File: src/rtl/apb_master_mslave_if.sv
// rtl/apb_master_mslave_if.sv - command, response and APB bus bundle for apb_master_mslave
//
// Purpose: groups the local command port, the response port and the APB
// bus of the bridge.
//   master modport : the bridge's view
//                    (drives cmd_ready, P*, rsp_*, busy)
//   slave modport  : the environment's view
//                    (drives cmd_*, PRDATA, PREADY, PSLVERR)
// Signals:
//   cmd_valid/cmd_ready/cmd_write/cmd_addr/cmd_wdata/cmd_strb  command port
//   PSEL/PENABLE/PWRITE/PADDR/PWDATA/PSTRB                     APB request
//   PRDATA/PREADY/PSLVERR                                      per-slave APB reply
//   rsp_valid/rsp_rdata/rsp_err/rsp_timeout                    completion report
//   busy                                                       transfer in progress
interface apb_master_mslave_if #(
  parameter int ADDR_W     = 8,
  parameter int DATA_W     = 32,
  parameter int NUM_SLAVES = 4
);
  logic                         cmd_valid;
  logic                         cmd_ready;
  logic                         cmd_write;
  logic [ADDR_W-1:0]            cmd_addr;
  logic [DATA_W-1:0]            cmd_wdata;
  logic [DATA_W/8-1:0]          cmd_strb;

  logic [NUM_SLAVES-1:0]        PSEL;
  logic                         PENABLE;
  logic                         PWRITE;
  logic [ADDR_W-1:0]            PADDR;
  logic [DATA_W-1:0]            PWDATA;
  logic [DATA_W/8-1:0]          PSTRB;
  logic [NUM_SLAVES*DATA_W-1:0] PRDATA;
  logic [NUM_SLAVES-1:0]        PREADY;
  logic [NUM_SLAVES-1:0]        PSLVERR;

  logic                         rsp_valid;
  logic [DATA_W-1:0]            rsp_rdata;
  logic                         rsp_err;
  logic                         rsp_timeout;
  logic                         busy;

  modport master (
    input  cmd_valid, cmd_write, cmd_addr, cmd_wdata, cmd_strb,
    output cmd_ready,
    output PSEL, PENABLE, PWRITE, PADDR, PWDATA, PSTRB,
    input  PRDATA, PREADY, PSLVERR,
    output rsp_valid, rsp_rdata, rsp_err, rsp_timeout, busy
  );

  modport slave (
    output cmd_valid, cmd_write, cmd_addr, cmd_wdata, cmd_strb,
    input  cmd_ready,
    input  PSEL, PENABLE, PWRITE, PADDR, PWDATA, PSTRB,
    output PRDATA, PREADY, PSLVERR,
    input  rsp_valid, rsp_rdata, rsp_err, rsp_timeout, busy
  );
endinterface

File: src/rtl/apb_master_mslave.sv
// rtl/apb_master_mslave.sv - APB master bridging a valid/ready command port onto a multi-slave APB bus
//
// Purpose: accepts commands on a valid/ready port, decodes the slave from
// the top address bits and runs SETUP/ACCESS APB transfers. Each transfer
// ends in a one-cycle response pulse that reports slave errors, decode
// errors and wait-state timeouts.
//
// Ports:
//   PCLK    : clock, rising edge
//   PRESET  : synchronous, active-high reset
//   bus     : apb_master_mslave_if.master
//             (command, APB and response signals)
module apb_master_mslave #(
  parameter int ADDR_W     = 8,
  parameter int DATA_W     = 32,
  parameter int NUM_SLAVES = 4,
  parameter int TIMEOUT    = 16
) (
  input  logic                 PCLK,
  input  logic                 PRESET,
  apb_master_mslave_if.master  bus
);

  localparam int SEL_W = (NUM_SLAVES > 1) ? $clog2(NUM_SLAVES) : 1;
  localparam int STB_W = DATA_W / 8;
  // The counter only needs to reach TIMEOUT-1; the abort fires while it holds that value.
  localparam int CNT_W = (TIMEOUT > 1) ? $clog2(TIMEOUT) : 1;
  localparam logic [CNT_W-1:0] CNT_MAX = CNT_W'((TIMEOUT > 0) ? TIMEOUT - 1 : 0);

  typedef enum logic [1:0] {S_IDLE, S_SETUP, S_ACCESS} state_t;

  state_t              state_q, state_d;
  logic [SEL_W-1:0]    sel_q, sel_d;
  logic [ADDR_W-1:0]   addr_q, addr_d;
  logic [DATA_W-1:0]   wdata_q, wdata_d;
  logic [STB_W-1:0]    strb_q, strb_d;
  logic                write_q, write_d;
  logic [CNT_W-1:0]    cnt_q, cnt_d;
  // A decode error accepted while another response is already going out
  // this cycle; its response is delayed by one cycle.
  logic                pend_q, pend_d;
  logic                rsp_valid_q, rsp_valid_d;
  logic [DATA_W-1:0]   rsp_rdata_q, rsp_rdata_d;
  logic                rsp_err_q, rsp_err_d;
  logic                rsp_timeout_q, rsp_timeout_d;

  logic [SEL_W-1:0]    cmd_sel;
  logic                cmd_dec_err;
  logic                pready_sel;
  logic                pslverr_sel;
  logic [DATA_W-1:0]   prdata_sel;
  logic                timing_out;
  logic                cmd_ready;
  logic                accept;
  logic                load;
  logic [NUM_SLAVES-1:0] psel;

  assign cmd_sel     = bus.cmd_addr[ADDR_W-1 -: SEL_W];
  assign cmd_dec_err = (int'(cmd_sel) >= NUM_SLAVES);

  // Reply path of the addressed slave only; other slaves are ignored.
  always_comb begin
    pready_sel  = 1'b0;
    pslverr_sel = 1'b0;
    prdata_sel  = '0;
    psel        = '0;
    for (int i = 0; i < NUM_SLAVES; i++) begin
      if (int'(sel_q) == i) begin
        pready_sel  = bus.PREADY[i];
        pslverr_sel = bus.PSLVERR[i];
        prdata_sel  = bus.PRDATA[i*DATA_W +: DATA_W];
        psel[i]     = (state_q != S_IDLE);
      end
    end
  end

  assign timing_out = (TIMEOUT != 0) && (state_q == S_ACCESS) && !pready_sel && (cnt_q == CNT_MAX);
  assign cmd_ready  = (state_q == S_IDLE) || ((state_q == S_ACCESS) && pready_sel && !timing_out);
  assign accept     = bus.cmd_valid && cmd_ready;

  assign bus.cmd_ready   = cmd_ready;
  assign bus.PSEL        = psel;
  assign bus.PENABLE     = (state_q == S_ACCESS);
  assign bus.PWRITE      = write_q;
  assign bus.PADDR       = addr_q;
  assign bus.PWDATA      = wdata_q;
  assign bus.PSTRB       = strb_q;
  assign bus.rsp_valid   = rsp_valid_q;
  assign bus.rsp_rdata   = rsp_rdata_q;
  assign bus.rsp_err     = rsp_err_q;
  assign bus.rsp_timeout = rsp_timeout_q;
  assign bus.busy        = (state_q != S_IDLE);

  always_comb begin
    state_d       = state_q;
    sel_d         = sel_q;
    addr_d        = addr_q;
    wdata_d       = wdata_q;
    strb_d        = strb_q;
    write_d       = write_q;
    cnt_d         = cnt_q;
    pend_d        = 1'b0;
    rsp_valid_d   = 1'b0;
    rsp_rdata_d   = rsp_rdata_q;
    rsp_err_d     = rsp_err_q;
    rsp_timeout_d = rsp_timeout_q;
    load          = 1'b0;

    case (state_q)
      S_IDLE: begin
        if (pend_q) begin
          rsp_valid_d   = 1'b1;
          rsp_err_d     = 1'b1;
          rsp_timeout_d = 1'b0;
          rsp_rdata_d   = '0;
        end
        if (accept) begin
          if (cmd_dec_err) begin
            // Both responses are identical error reports, so one can wait.
            if (pend_q) begin
              pend_d = 1'b1;
            end else begin
              rsp_valid_d   = 1'b1;
              rsp_err_d     = 1'b1;
              rsp_timeout_d = 1'b0;
              rsp_rdata_d   = '0;
            end
          end else begin
            load    = 1'b1;
            state_d = S_SETUP;
          end
        end
      end

      S_SETUP: begin
        state_d = S_ACCESS;
        cnt_d   = '0;
      end

      S_ACCESS: begin
        if (pready_sel) begin
          rsp_valid_d   = 1'b1;
          rsp_err_d     = pslverr_sel;
          rsp_timeout_d = 1'b0;
          rsp_rdata_d   = (write_q || pslverr_sel) ? '0 : prdata_sel;
          state_d       = S_IDLE;
          if (accept) begin
            if (cmd_dec_err) begin
              pend_d = 1'b1;
            end else begin
              load    = 1'b1;
              state_d = S_SETUP;
            end
          end
        end else if (timing_out) begin
          state_d       = S_IDLE;
          rsp_valid_d   = 1'b1;
          rsp_err_d     = 1'b1;
          rsp_timeout_d = 1'b1;
          rsp_rdata_d   = '0;
        end else begin
          cnt_d = cnt_q + 1'b1;
        end
      end

      default: state_d = S_IDLE;
    endcase

    // Decode-error commands are not latched so the bus stays quiet.
    if (load) begin
      sel_d   = cmd_sel;
      addr_d  = bus.cmd_addr;
      wdata_d = bus.cmd_wdata;
      write_d = bus.cmd_write;
      strb_d  = bus.cmd_write ? bus.cmd_strb : '0;
    end
  end

  always_ff @(posedge PCLK) begin
    if (PRESET) begin
      state_q       <= S_IDLE;
      sel_q         <= '0;
      addr_q        <= '0;
      wdata_q       <= '0;
      strb_q        <= '0;
      write_q       <= 1'b0;
      cnt_q         <= '0;
      pend_q        <= 1'b0;
      rsp_valid_q   <= 1'b0;
      rsp_rdata_q   <= '0;
      rsp_err_q     <= 1'b0;
      rsp_timeout_q <= 1'b0;
    end else begin
      state_q       <= state_d;
      sel_q         <= sel_d;
      addr_q        <= addr_d;
      wdata_q       <= wdata_d;
      strb_q        <= strb_d;
      write_q       <= write_d;
      cnt_q         <= cnt_d;
      pend_q        <= pend_d;
      rsp_valid_q   <= rsp_valid_d;
      rsp_rdata_q   <= rsp_rdata_d;
      rsp_err_q     <= rsp_err_d;
      rsp_timeout_q <= rsp_timeout_d;
    end
  end

endmodule
File: src/flat_wrapper.sv
// flat-port wrapper written by rule: the top's interface ports become plain ports
module apb_master_mslave_flat 
#(
  parameter int ADDR_W     = 8,
  parameter int DATA_W     = 32,
  parameter int NUM_SLAVES = 4,
  parameter int TIMEOUT    = 16
)
  (PCLK, PRESET, bus_cmd_valid, bus_cmd_write, bus_cmd_addr, bus_cmd_wdata, bus_cmd_strb, bus_cmd_ready, bus_PSEL, bus_PENABLE, bus_PWRITE, bus_PADDR, bus_PWDATA, bus_PSTRB, bus_PRDATA, bus_PREADY, bus_PSLVERR, bus_rsp_valid, bus_rsp_rdata, bus_rsp_err, bus_rsp_timeout, bus_busy);
  apb_master_mslave_if #(.ADDR_W(ADDR_W), .DATA_W(DATA_W), .NUM_SLAVES(NUM_SLAVES)) bus_i ();
  input  logic PCLK;
  input  logic PRESET;
  input wire logic [$bits(bus_i.cmd_valid)-1:0] bus_cmd_valid;
  input wire logic [$bits(bus_i.cmd_write)-1:0] bus_cmd_write;
  input wire logic [$bits(bus_i.cmd_addr)-1:0] bus_cmd_addr;
  input wire logic [$bits(bus_i.cmd_wdata)-1:0] bus_cmd_wdata;
  input wire logic [$bits(bus_i.cmd_strb)-1:0] bus_cmd_strb;
  output wire logic [$bits(bus_i.cmd_ready)-1:0] bus_cmd_ready;
  output wire logic [$bits(bus_i.PSEL)-1:0] bus_PSEL;
  output wire logic [$bits(bus_i.PENABLE)-1:0] bus_PENABLE;
  output wire logic [$bits(bus_i.PWRITE)-1:0] bus_PWRITE;
  output wire logic [$bits(bus_i.PADDR)-1:0] bus_PADDR;
  output wire logic [$bits(bus_i.PWDATA)-1:0] bus_PWDATA;
  output wire logic [$bits(bus_i.PSTRB)-1:0] bus_PSTRB;
  input wire logic [$bits(bus_i.PRDATA)-1:0] bus_PRDATA;
  input wire logic [$bits(bus_i.PREADY)-1:0] bus_PREADY;
  input wire logic [$bits(bus_i.PSLVERR)-1:0] bus_PSLVERR;
  output wire logic [$bits(bus_i.rsp_valid)-1:0] bus_rsp_valid;
  output wire logic [$bits(bus_i.rsp_rdata)-1:0] bus_rsp_rdata;
  output wire logic [$bits(bus_i.rsp_err)-1:0] bus_rsp_err;
  output wire logic [$bits(bus_i.rsp_timeout)-1:0] bus_rsp_timeout;
  output wire logic [$bits(bus_i.busy)-1:0] bus_busy;
  assign bus_i.cmd_valid = bus_cmd_valid;
  assign bus_i.cmd_write = bus_cmd_write;
  assign bus_i.cmd_addr = bus_cmd_addr;
  assign bus_i.cmd_wdata = bus_cmd_wdata;
  assign bus_i.cmd_strb = bus_cmd_strb;
  assign bus_cmd_ready = bus_i.cmd_ready;
  assign bus_PSEL = bus_i.PSEL;
  assign bus_PENABLE = bus_i.PENABLE;
  assign bus_PWRITE = bus_i.PWRITE;
  assign bus_PADDR = bus_i.PADDR;
  assign bus_PWDATA = bus_i.PWDATA;
  assign bus_PSTRB = bus_i.PSTRB;
  assign bus_i.PRDATA = bus_PRDATA;
  assign bus_i.PREADY = bus_PREADY;
  assign bus_i.PSLVERR = bus_PSLVERR;
  assign bus_rsp_valid = bus_i.rsp_valid;
  assign bus_rsp_rdata = bus_i.rsp_rdata;
  assign bus_rsp_err = bus_i.rsp_err;
  assign bus_rsp_timeout = bus_i.rsp_timeout;
  assign bus_busy = bus_i.busy;
  apb_master_mslave #(.ADDR_W(ADDR_W), .DATA_W(DATA_W), .NUM_SLAVES(NUM_SLAVES), .TIMEOUT(TIMEOUT)) u_core (.PCLK(PCLK), .PRESET(PRESET), .bus(bus_i));
endmodule
File: config.mk
export PLATFORM = asap7
export DESIGN_NAME = apb_master_mslave_flat
export DESIGN_NICKNAME = d
export VERILOG_FILES = /design/src/rtl/apb_master_mslave_if.sv /design/src/rtl/apb_master_mslave.sv /design/src/flat_wrapper.sv
export SDC_FILE = /design/constraint.sdc
export NUM_CORES = 1
export LEC_CHECK = 0
export BUFFER_PORTS_ARGS = -buffer_cell BUFx2_ASAP7_75t_R
export CORE_ASPECT_RATIO = 1.2
export CORE_MARGIN = 2.5
export CORE_UTILIZATION = 45
export CORNER = WC
export CTS_BUF_LIST = BUFx16f_ASAP7_75t_R
export CTS_CLUSTER_DIAMETER = 40
export DETAILED_ROUTE_END_ITERATION = 12
export PLACE_DENSITY = 0.77
export SYNTH_ARGS = -nofsm -noshare
export SYNTH_HDL_FRONTEND = slang
export SYNTH_SLANG_ARGS = --single-unit
File: constraint.sdc
# times in ps, capacitances in fF
create_clock -name PCLK -period 430 [get_ports PCLK]
set_input_delay 64.5 -clock PCLK [delete_from_list [all_inputs] [get_ports PCLK]]
set_output_delay 64.5 -clock PCLK [all_outputs]
set_load 5 [all_outputs]
==> qor.yml, run 1 <==
outcome: "finished with violations"
violations_in_the_final_reports: "negative setup slack"
worst-r2r-setup-slack_ps: -24
worst_path_most_repeated_cell: "OA211x2_ASAP7_75t_R"
layout.cells.most_common_list: "BUFx2_ASAP7_75t_R (290), INVx1_ASAP7_75t_R (123), DFFHQNx1_ASAP7_75t_R (84)"
path_depth: 6
post_synth.cell_area_avg_um2: 0.120
grt_start_max_net_pins: 36
yosys_cell_types: 25
clock-sinks: 86
postSynthNetCount: 827
synth-seq-area-share: 0.326
core_region_area_um2: 167
layout_setup_ws_ps: -24.1
path_max_fanout: 31
diodes: 0
yosys_warnings: 1
final_core_utilization: 0.594
drt-wirelength-per-cell_um: 2.33
regToRegStartpoint: "u_core.bus.PADDR[7]$_SDFFE_PP0P_"
critical-path-slowest-cell: "DFFHQNx3_ASAP7_75t_R"
groute.usage.overall: 0.0800
post_synth_main_area_contributors: "DFFHQNx1_ASAP7_75t_R (33%), OA211x2_ASAP7_75t_R (13%), INVx1_ASAP7_75t_R (7.1%), BUFx6f_ASAP7_75t_R (6.8%), OAI22x1_ASAP7_75t_R (6.1%)"
synth_cells: 643
yosysTopAreaCell: "DFFHQNx1_ASAP7_75t_R"
ant_nets: 0
die_footprint_um2: 327
layout.cells.most_common: "BUFx2_ASAP7_75t_R"
r2r-end: "u_core.bus.PWDATA[15]$_SDFFE_PP0P_"
slew_headroom: 0.568
synthDominantCellAreaShare: 0.326
clk_root_buffer_cell: "BUFx16f_ASAP7_75t_R"
cts-buffers-inserted: 9
timing.hold.worst.start: "PRESET"
timing_limited_maximum_frequency_mhz: 2200
rsz0062_at_grt: "true"
top_level_ports: 271
path_delay_family: "compound AO/OA/AOI/OAI gates"
place_area_um2: 92.6
synth_area_um2: 77.0
routed-via-count: 6437
clock_insertion_delay_at_the_later_pin_of_the_skew_report_ps: 66
clock_tree.buffer_depth: 2
area_growth_syn_to_layout_pct: 28.7
holdCritPathClass: "in -> reg"
final-hold-violation-count: 0
hold-path-endpoint: "u_core.bus.PADDR[6]$_SDFFE_PP0P_"
setup_violations: 73
critical_path_class: "reg -> reg"
placementRows: 52
tritoncts: "done"
holdPathStages: 2
io_buffers: 270
final_design_area_no_fill_um2: 99.1
cp.arrival_ps: 511
drtIter0Drc: 168
drc_errors: 0
slew_viols_final: 0
critPathLaunch: "u_core.bus.PADDR[7]$_SDFFE_PP0P_"
layout-drive-gt1-share: 0.535
cellLeakagePower_nw: 1330
postRouteWirelength_um: 2310
worstPathCellList: "OA211x2 -> OA21x2 -> BUFx2 -> BUFx12f -> OR3x1 -> OA211x2"
nets: 1067
crit_path_start_kind: "flop"
grt.overflow.total: 0
setup_total_negative_slack_ps: -951
ir_drop_mv: 2.41
endpoint_kind: "flop"
delay_of_the_slowest_cell_on_the_worst_path_ps: 126
num-fill-cells: 915
worstMarginPinSlew_ps: 138
via_per_inst: 6.49
final.min_clock_period_ps: 454
number_of_global_route_vias_before_repair: 5975
detailedRoute.firstPassIterationCount: 4
chipHeight_um: 19.3
grt_pass1_wl_um: 3270
routabilityCongestion: 0.554
worstRegToRegCells: 6
htree_num_levels: 3
floorplan.initialDensity: 0.462
powerDensity_mw_per_mm2: 5940
die-width_um: 16.9
timing.max_cap.violations: 0
path_buf_inv: 2
synth.ff_latch_count: 86
clock_skew_ps: 4.52
cp_data_required_time_ps: 487
worst_setup_hold_path_clk_slew_ps: 18
hpwlAfterDp_um: 1850
post-route-period-util: 1.06
-- registers in the layout (all words and copies together) (netlist names) --
name and cells:
u_core.bus.PADDR 8, u_core.state_q 2, u_core.bus.rsp_rdata 32, u_core.bus.PSTRB 4, u_core.bus.rsp_err 1, u_core.bus.PWDATA 32
u_core.cnt_q 4, u_core.bus.PWRITE 1, u_core.bus.rsp_timeout 1, u_core.bus.rsp_valid 1
-- worst max-delay path by stage --
stage                                       endpoint  slack, ps
6_report          u_core.bus.PWDATA[15]$_SDFFE_PP0P_        -24
3_3_place_gp   u_core.bus.rsp_rdata[22]$_SDFFE_PP0P_          5
2_1_floorplan       u_core.bus.PADDR[7]$_SDFFE_PP0P_         -7
4_1_cts                                bus_cmd_ready        -22
5_1_grt                                bus_cmd_ready        -32
3_5_place_dp   u_core.bus.rsp_rdata[20]$_SDFFE_PP0P_          2
-- timing repair --
item	CTS	global route
gates resized for setup	23	19
endpoints found under the setup margin	20	82
pin swaps	9	20
hold buffers	0	0
setup buffers	4	7
gates cloned	1	2
-- Yosys cell counts --
cell                  number
AND4x1_ASAP7_75t_R         3
OA211x2_ASAP7_75t_R       83
OAI21x1_ASAP7_75t_R        3
OR3x1_ASAP7_75t_R         41
INVx2_ASAP7_75t_R          1
OR2x2_ASAP7_75t_R          3
INVx1_ASAP7_75t_R        125
AO21x1_ASAP7_75t_R        40
NAND2x1_ASAP7_75t_R       39
AND3x1_ASAP7_75t_R         8
BUFx2_ASAP7_75t_R         39
OA21x2_ASAP7_75t_R         7
AOI21x1_ASAP7_75t_R       32
AND2x2_ASAP7_75t_R        35
OAI22x1_ASAP7_75t_R       32
BUFx6f_ASAP7_75t_R        36
NOR2x1_ASAP7_75t_R         7
OR5x1_ASAP7_75t_R          2
XNOR2x2_ASAP7_75t_R        1
BUFx12f_ASAP7_75t_R        8
OR4x1_ASAP7_75t_R          2
BUFx3_ASAP7_75t_R          8
AOI211x1_ASAP7_75t_R       1
NOR2x2_ASAP7_75t_R         1
DFFHQNx1_ASAP7_75t_R      86
-- power breakdown --
group	total, mW	switching, mW	internal (mW)
Sequential	0.206	0.00410	0.201
Clock	0.222	0.0809	0.141
Combinational	0.160	0.0816	0.0778
Total	0.588	0.167	0.421
-- worst reg2reg max path, stage delays in order, from the launching register on --
cell and delay, ps:
DFFHQNx3_ASAP7_75t_R 126, OA211x2_ASAP7_75t_R 64, OA21x2_ASAP7_75t_R 45, BUFx2_ASAP7_75t_R 50
BUFx12f_ASAP7_75t_R 42, OR3x1_ASAP7_75t_R 65, OA211x2_ASAP7_75t_R 53
-- routing by layer --
layer / GRT usage / vias to the layer above / wire (um)
M3: 0.134 / 467 / 899
M4: 0.0729 / 128 / 442
M1: - / 2574 / -
M6: 0 / 0 / 0
M7: 0 / - / 0
M2: 0.149 / 3266 / 755
M5: 0.0447 / 2 / 211
-- metrics by stage --
| stage | hold slack (ps) | instances | power, mW | setup WS [ps] |
|---|---|---|---|---|
| after floorplan | 57.5 | 643 | 0.336 | -6.99 |
| after global placement | 76.6 | 962 | 0.365 | 5.46 |
| after detailed placement | 76.9 | 962 | 0.365 | 2.14 |
| after CTS | 31.0 | 983 | 0.588 | -21.8 |
| after global routing | 34.0 | 992 | 0.604 | -32.1 |
| final | 33.4 | 992 | 0.588 | -24.1 |
-- cells by family after synthesis --
group	share of synthesized area
DFF	0.326
AOI/OAI and AO/OA	0.296
xor gates and xnor gates	0.00208
and+or+nand+nor	0.163
buffers and inverters	0.213
-- final cells by class --
type	count	area, um2	share of cell area
timing repair buffer	320	25.5	0.257
inverter	126	5.64	0.0569
clock buffer	11	3.53	0.0356
sequential	86	25.1	0.253
multi-input combinational	340	35.6	0.360
tap	104	3.03	0.0306
clock inverter	5	0.627	0.00633
Power figures use the tool's default switching activity.
==> inputs of run 2 (changes only) <==
--- a/config.mk
+++ b/config.mk
@@ -13,6 +13,7 @@
 export CTS_BUF_LIST = BUFx16f_ASAP7_75t_R
 export CTS_CLUSTER_DIAMETER = 40
 export DETAILED_ROUTE_END_ITERATION = 12
+export HOLD_SLACK_MARGIN = 15.0
 export PLACE_DENSITY = 0.77
 export SYNTH_ARGS = -nofsm -noshare
 export SYNTH_HDL_FRONTEND = slang
==> constraint.sdc (replaced) <==
# times in ps, capacitances in fF
create_clock -name PCLK -period 405 [get_ports PCLK]
set_input_delay 60.75 -clock PCLK [delete_from_list [all_inputs] [get_ports PCLK]]
set_output_delay 60.75 -clock PCLK [all_outputs]
set_load 5 [all_outputs]
==> run 2 against run 1 <==
First-iteration DRC count down 20%; critical endpoint is now u_core.bus.PWDATA[18]$_SDFFE_PP0P_; final cell count grew 0.30%; global-route usage up 0.22 points; the run still ends with negative setup slack unresolved; die area unchanged.
==> qor.yml, run 2 (same netlist as run 1, synthesis figures left out) <==
outcome: "finished with violations"
violations_in_the_final_reports: "negative setup slack"
cp_data_required_time_ps: 461  # -26 ps
clock-sinks: 86  # unchanged
cellLeakagePower_nw: 1340  # +0.84%
worst_setup_hold_path_clk_slew_ps: 17  # about the same
timing_limited_maximum_frequency_mhz: 2210  # +0.34%
post-place-cells: 961  # -0.10%
wl_m4_um: 472  # +6.8%
drc_errors: 0  # unchanged
chipHeight_um: 19.3  # unchanged
nets: 1070  # +0.28%
final.min_clock_period_ps: 453  # -1.53 ps
timing.max_cap.violations: 0  # unchanged
cts-buffers-inserted: 9  # unchanged
setup_total_negative_slack_ps: -2770  # -1819 ps
route.m3.wl_um: 924  # +2.8%
slew_headroom: 0.595  # +0.0266
final_design_area_no_fill_um2: 99.5  # +0.40%
grt.overflow.total: 0  # unchanged
grt_start_max_net_pins: 37  # +2.8%
layout_setup_ws_ps: -47.5  # -23.5 ps
layout.cells.most_common_list: "BUFx2_ASAP7_75t_R (285), INVx1_ASAP7_75t_R (123), DFFHQNx1_ASAP7_75t_R (84)"
holdCritPathClass: "in -> reg"
worstRegToRegCells: 7  # +1
grt_pass1_wl_um: 3350  # +2.4%
drt-wirelength-per-cell_um: 2.38  # +2.4%
num-fill-cells: 891  # -2.6%
placementRows: 52  # unchanged
groute.usage.overall: 0.0823  # +0.00224
core_region_area_um2: 167  # unchanged
path_max_fanout: 36  # +16%
clock_skew_ps: 4.80  # +0.271 ps
drtIter0Drc: 135  # -20%
ant_nets: 0  # unchanged
fin_hold_ws_ps: 28.9  # -4.48 ps
worstMarginPinSlew_ps: 130  # -8.52 ps
tritoncts: "done"
die_footprint_um2: 327  # unchanged
via_per_inst: 6.54  # +0.75%
layout.cells.most_common: "BUFx2_ASAP7_75t_R"
setup_violations: 84  # +15%
routabilityCongestion: 0.577  # +4.1%
clk_root_buffer_cell: "BUFx16f_ASAP7_75t_R"
clock_insertion_delay_at_the_later_pin_of_the_skew_report_ps: 66  # about the same
finish.cell_count_without_fillers: 995  # +0.30%
number_of_global_route_vias_before_repair: 5979  # +0.067%
rsz0062_at_grt: "true"
worst-r2r-setup-slack_ps: -48  # -23 ps
clock_tree.buffer_depth: 2  # unchanged
hpwlAfterDp_um: 1860  # +0.13%
m2Wirelength_um: 764  # +1.2%
slew_viols_final: 0  # unchanged
top_level_ports: 271  # unchanged
htree_num_levels: 3  # unchanged
area_of_combinational_cells_with_multiple_inputs_um2: 35.6  # -0.16%
holdPathStages: 2  # unchanged
critical_path_class: "reg -> reg"
endpoint_kind: "flop"
final-hold-violation-count: 0  # unchanged
routed-via-count: 6505  # +1.1%
layout-drive-gt1-share: 0.535  # about the same
timing.hold.worst.start: "PRESET"
detailedRoute.firstPassIterationCount: 4  # unchanged
ir_drop_mv: 3.18  # +32%
postRouteWirelength_um: 2370  # +2.7%
diodes: 0  # unchanged
area.sequential_um2: 25.1  # unchanged
place_area_um2: 92.6  # about the same
r2r-end: "u_core.bus.PWDATA[18]$_SDFFE_PP0P_"
die-width_um: 16.9  # unchanged
floorplan.initialDensity: 0.462  # unchanged
post-route-period-util: 1.12  # +0.0614
area_growth_syn_to_layout_pct: 29.2
cts_hold_buf: 0  # unchanged
highest_layer: "M5"
regToRegStartpoint: "u_core.bus.PADDR[7]$_SDFFE_PP0P_"
cp.arrival_ps: 509  # -2 ps
io_buffers: 270  # unchanged
crit_path_start_kind: "flop"
powerDensity_mw_per_mm2: 6160  # +3.8%
hold-path-endpoint: "u_core.bus.PADDR[6]$_SDFFE_PP0P_"
==> run 2: cell types whose count changed in the layout (fill, tap and decap cells not counted), moves of 2 or more <==
cell                previous run  this run
BUFx2_ASAP7_75t_R            290       285
BUFx3_ASAP7_75t_R              5         9
BUFx6f_ASAP7_75t_R            17        20
INVx5_ASAP7_75t_R              0         2
==> run 2: layout make-up <==
type | instances | share of cell area
repair buffers | 323 | 0.266
clock buffers | 10 | 0.0322
clock inverters | 6 | 0.00440
flip-flops and latches | 86 | 0.252
inverters | 126 | 0.0569
multi-input cells | 340 | 0.358
well taps | 104 | 0.0305
==> run 2: layer usage <==
layer | up-vias | track usage
M7 | - | 0
M6 | 0 | 0
M5 | 0 | 0.0439
M4 | 128 | 0.0777
M3 | 510 | 0.138
M2 | 3287 | 0.152
M1 | 2580 | -
==> run 2: report_power, final <==
part / total, mW / switching, mW / internal, mW
combinational: 0.176 / 0.0887 / 0.0860
clock: 0.219 / 0.0822 / 0.137
sequential: 0.218 / 0.00412 / 0.214
==> run 2: timing repair <==
action,CTS,global route
pin swaps,4,9
setup buffers,8,2
endpoints found under the setup margin,70,84
gates cloned,5,3
gates resized for setup,52,7
==> run 2: worst max-delay path by stage <==
stage                                                start                                    end  slack (ps)  cells past startpoint
final                     u_core.bus.PADDR[7]$_SDFFE_PP0P_     u_core.bus.PWDATA[18]$_SDFFE_PP0P_         -48                      7
after global routing      u_core.bus.PADDR[7]$_SDFFE_PP0P_   u_core.bus.rsp_rdata[9]$_SDFFE_PP0P_         -50                      6
after CTS                 u_core.bus.PADDR[7]$_SDFFE_PP0P_                          bus_cmd_ready         -40                      6
after detailed placement  u_core.bus.PADDR[7]$_SDFFE_PP0P_  u_core.bus.rsp_rdata[24]$_SDFFE_PP0P_         -29                      7
after global placement    u_core.bus.PADDR[7]$_SDFFE_PP0P_  u_core.bus.rsp_rdata[21]$_SDFFE_PP0P_         -22                      7
after floorplan           u_core.bus.PADDR[6]$_SDFFE_PP0P_         u_core.bus.PWRITE$_SDFFE_PP0P_         -32                      8
==> run 2: critical path: stages, from the launching register on <==
cell                  delay [ps]
DFFHQNx3_ASAP7_75t_R         107
NAND2x1_ASAP7_75t_R           21
OA211x2_ASAP7_75t_R           64
OA21x2_ASAP7_75t_R            45
BUFx2_ASAP7_75t_R             43
BUFx12f_ASAP7_75t_R           36
OR3x1_ASAP7_75t_R             53
OA211x2_ASAP7_75t_R           54
==> run 2: metrics by stage <==
| stage | power [mW] | utilization | setup WS, ps |
|---|---|---|---|
| floorplan | 0.357 | - | -31.9 |
| global placement | 0.387 | 0.555 | -22.0 |
| detailed placement | 0.388 | 0.555 | -28.6 |
| CTS | 0.615 | 0.593 | -39.6 |
| global route | 0.630 | 0.597 | -49.6 |
| finish | 0.613 | 0.597 | -47.5 |
==> inputs of run 3 (changes only) <==
--- a/config.mk
+++ b/config.mk
@@ -11,9 +11,9 @@
 export CORE_UTILIZATION = 45
 export CORNER = WC
 export CTS_BUF_LIST = BUFx16f_ASAP7_75t_R
-export CTS_CLUSTER_DIAMETER = 40
 export DETAILED_ROUTE_END_ITERATION = 12
 export HOLD_SLACK_MARGIN = 15.0
+export MAX_ROUTING_LAYER = M5
 export PLACE_DENSITY = 0.77
 export SYNTH_ARGS = -nofsm -noshare
 export SYNTH_HDL_FRONTEND = slang
==> run 3 against run 2 <==
The flow still finishes with violations (negative setup slack); die area unchanged; final cell count up 1.0%; first-iteration DRC count down 38%; global-route usage up 2.6 points; setup slack better by 6.8 ps; hold slack better by 2.7 ps; cell area up 1.3%; non-clock buffer count up 10; via count down 0.17%; critical endpoint is now bus_cmd_ready; largest cell class unchanged.
==> qor.yml, run 3 (same netlist as run 1, synthesis figures left out) <==
clock-sinks: 86  # unchanged
cts-buffers-inserted: 9  # unchanged
die-width_um: 16.9  # unchanged
top_level_ports: 271  # unchanged
final.min_clock_period_ps: 446  # -6.84 ps
grt_start_max_net_pins: 37  # unchanged
layout_setup_ws_ps: -40.7  # +6.84 ps
chipHeight_um: 19.3  # unchanged
cts_hold_buf: 0  # unchanged
htree_num_levels: 3  # unchanged
wl_m4_um: 397  # -16%
layout.cells.most_common_list: "BUFx2_ASAP7_75t_R (291), INVx1_ASAP7_75t_R (125), DFFHQNx1_ASAP7_75t_R (84)"
grt.overflow.total: 0  # unchanged
postRouteWirelength_um: 2390  # +0.76%
routabilityCongestion: 0.626  # +8.5%
layout-drive-gt1-share: 0.539  # +0.00405
post-place-cells: 961  # unchanged
cp_data_required_time_ps: 344  # -117 ps
grt_pass1_wl_um: 3390  # +1.2%
setup_total_negative_slack_ps: -2668  # +102 ps
clk_root_buffer_cell: "BUFx16f_ASAP7_75t_R"
worst_setup_hold_path_clk_slew_ps: 16  # about the same
final-hold-violation-count: 0  # unchanged
routed-via-count: 6494  # -0.17%
crit_path_start_kind: "flop"
finish.cell_count_without_fillers: 1005  # +1.0%
setup_violations: 84  # unchanged
tritoncts: "done"
drc_errors: 0  # unchanged
final_core_utilization: 0.604  # +0.00796
floorplan.initialDensity: 0.462  # unchanged
drtIter0Drc: 84  # -38%
worstMarginPinSlew_ps: 126  # -3.26 ps
m2Wirelength_um: 853  # +12%
die_footprint_um2: 327  # unchanged
via_per_inst: 6.46  # -1.2%
cp.arrival_ps: 385  # -124 ps
slew_viols_final: 0  # unchanged
number_of_global_route_vias_before_repair: 5971  # -0.13%
timing_limited_maximum_frequency_mhz: 2240  # +1.5%
post-route-period-util: 1.10  # -0.0169
drt-wirelength-per-cell_um: 2.38  # -0.24%
outcome: "finished with violations"
rsz0062_at_grt: "true"
io_buffers: 270  # unchanged
powerDensity_mw_per_mm2: 6190  # +0.51%
critical_path_class: "reg -> out"
detailedRoute.firstPassIterationCount: 4  # unchanged
endpoint_kind: "output port"
groute.usage.overall: 0.108  # +0.0262
ir_drop_mv: 2.95  # -7.1%
core_region_area_um2: 167  # unchanged
dpl_worst_slack_ps: -27.5  # +1.12 ps
layout.cells.most_common: "BUFx2_ASAP7_75t_R"
clock_skew_ps: 4.47  # -0.327 ps
slew_headroom: 0.605  # +0.0102
ant_nets: 0  # unchanged
cellLeakagePower_nw: 1370  # +2.3%
holdCritPathClass: "in -> reg"
area_growth_syn_to_layout_pct: 30.9
clock_tree.buffer_depth: 2  # unchanged
nets: 1080  # +0.93%
timing.max_cap.violations: 0  # unchanged
hpwlAfterDp_um: 1840  # -0.82%
violations_in_the_final_reports: "negative setup slack"
diodes: 0  # unchanged
highest_layer: "M5"
placementRows: 52  # unchanged
route.m3.wl_um: 936  # +1.3%
path_max_fanout: 6  # -83%
clock_insertion_delay_at_the_later_pin_of_the_skew_report_ps: 65  # about the same
## run 3: timing repair
action / 4_1_cts / 5_1_grt
hold endpoints to repair: 0 / 0
cloned: 5 / 4
setup buffers: 7 / 14
pin swaps: 11 / 15
gates resized for setup: 43 / 20
endpoints found under the setup margin: 72 / 84
## run 3: cell type report
cell class                 instances  area (um2)
sequential                        86        25.1
timing repair buffer             333        27.6
multi-input combinational        340        35.6
clock inverter                     5       0.248
clock buffer                      11        3.53
fill                             883        66.0
tap                              104        3.03
inverter                         126        5.66
## run 3: layer usage
layer | GRT usage | up-vias
M7 | - | -
M6 | - | 0
M3 | 0.142 | 498
M2 | 0.172 | 3272
M1 | - | 2600
M5 | 0.0412 | 0
M4 | 0.0574 | 124
## run 3: per-stage QoR
step	hold WS [ps]	total power, mW	area (um2)
floorplan	53.8	0.357	77.1
global placement	76.6	0.387	92.6
detailed placement	76.7	0.388	92.6
CTS	29.8	0.621	98.9
global route	31.7	0.640	101
finish	31.6	0.624	101
## run 3: final timing paths
kind	start	end	cells after the start	slack, ps
setup / recovery	u_core.bus.PADDR[7]$_SDFFE_PP0P_	bus_cmd_ready	6	-41
hold / removal	PRESET	u_core.bus.PADDR[6]$_SDFFE_PP0P_	2	32
setup reg to reg	u_core.bus.PADDR[7]$_SDFFE_PP0P_	u_core.bus.rsp_rdata[7]$_SDFFE_PP0P_	5	-37
hold reg to reg	u_core.bus.rsp_rdata[13]$_SDFFE_PP0P_	u_core.bus.rsp_rdata[13]$_SDFFE_PP0P_	1	76
## run 3: critical path, cell delays in order (launching register included)
cell                  delay, ps
DFFHQNx3_ASAP7_75t_R        121
NAND2x1_ASAP7_75t_R          34
OA211x2_ASAP7_75t_R          48
OA21x2_ASAP7_75t_R           40
BUFx6f_ASAP7_75t_R           29
NOR2x2_ASAP7_75t_R           14
BUFx6f_ASAP7_75t_R           32
## run 3: power by group
| group | switching (mW) | leakage [nW] | internal (mW) | total (mW) |
|---|---|---|---|---|
| logic | 0.0897 | 1060 | 0.0887 | 0.179 |
| clock network | 0.0791 | 80.3 | 0.147 | 0.226 |
| registers | 0.00411 | 231 | 0.214 | 0.219 |
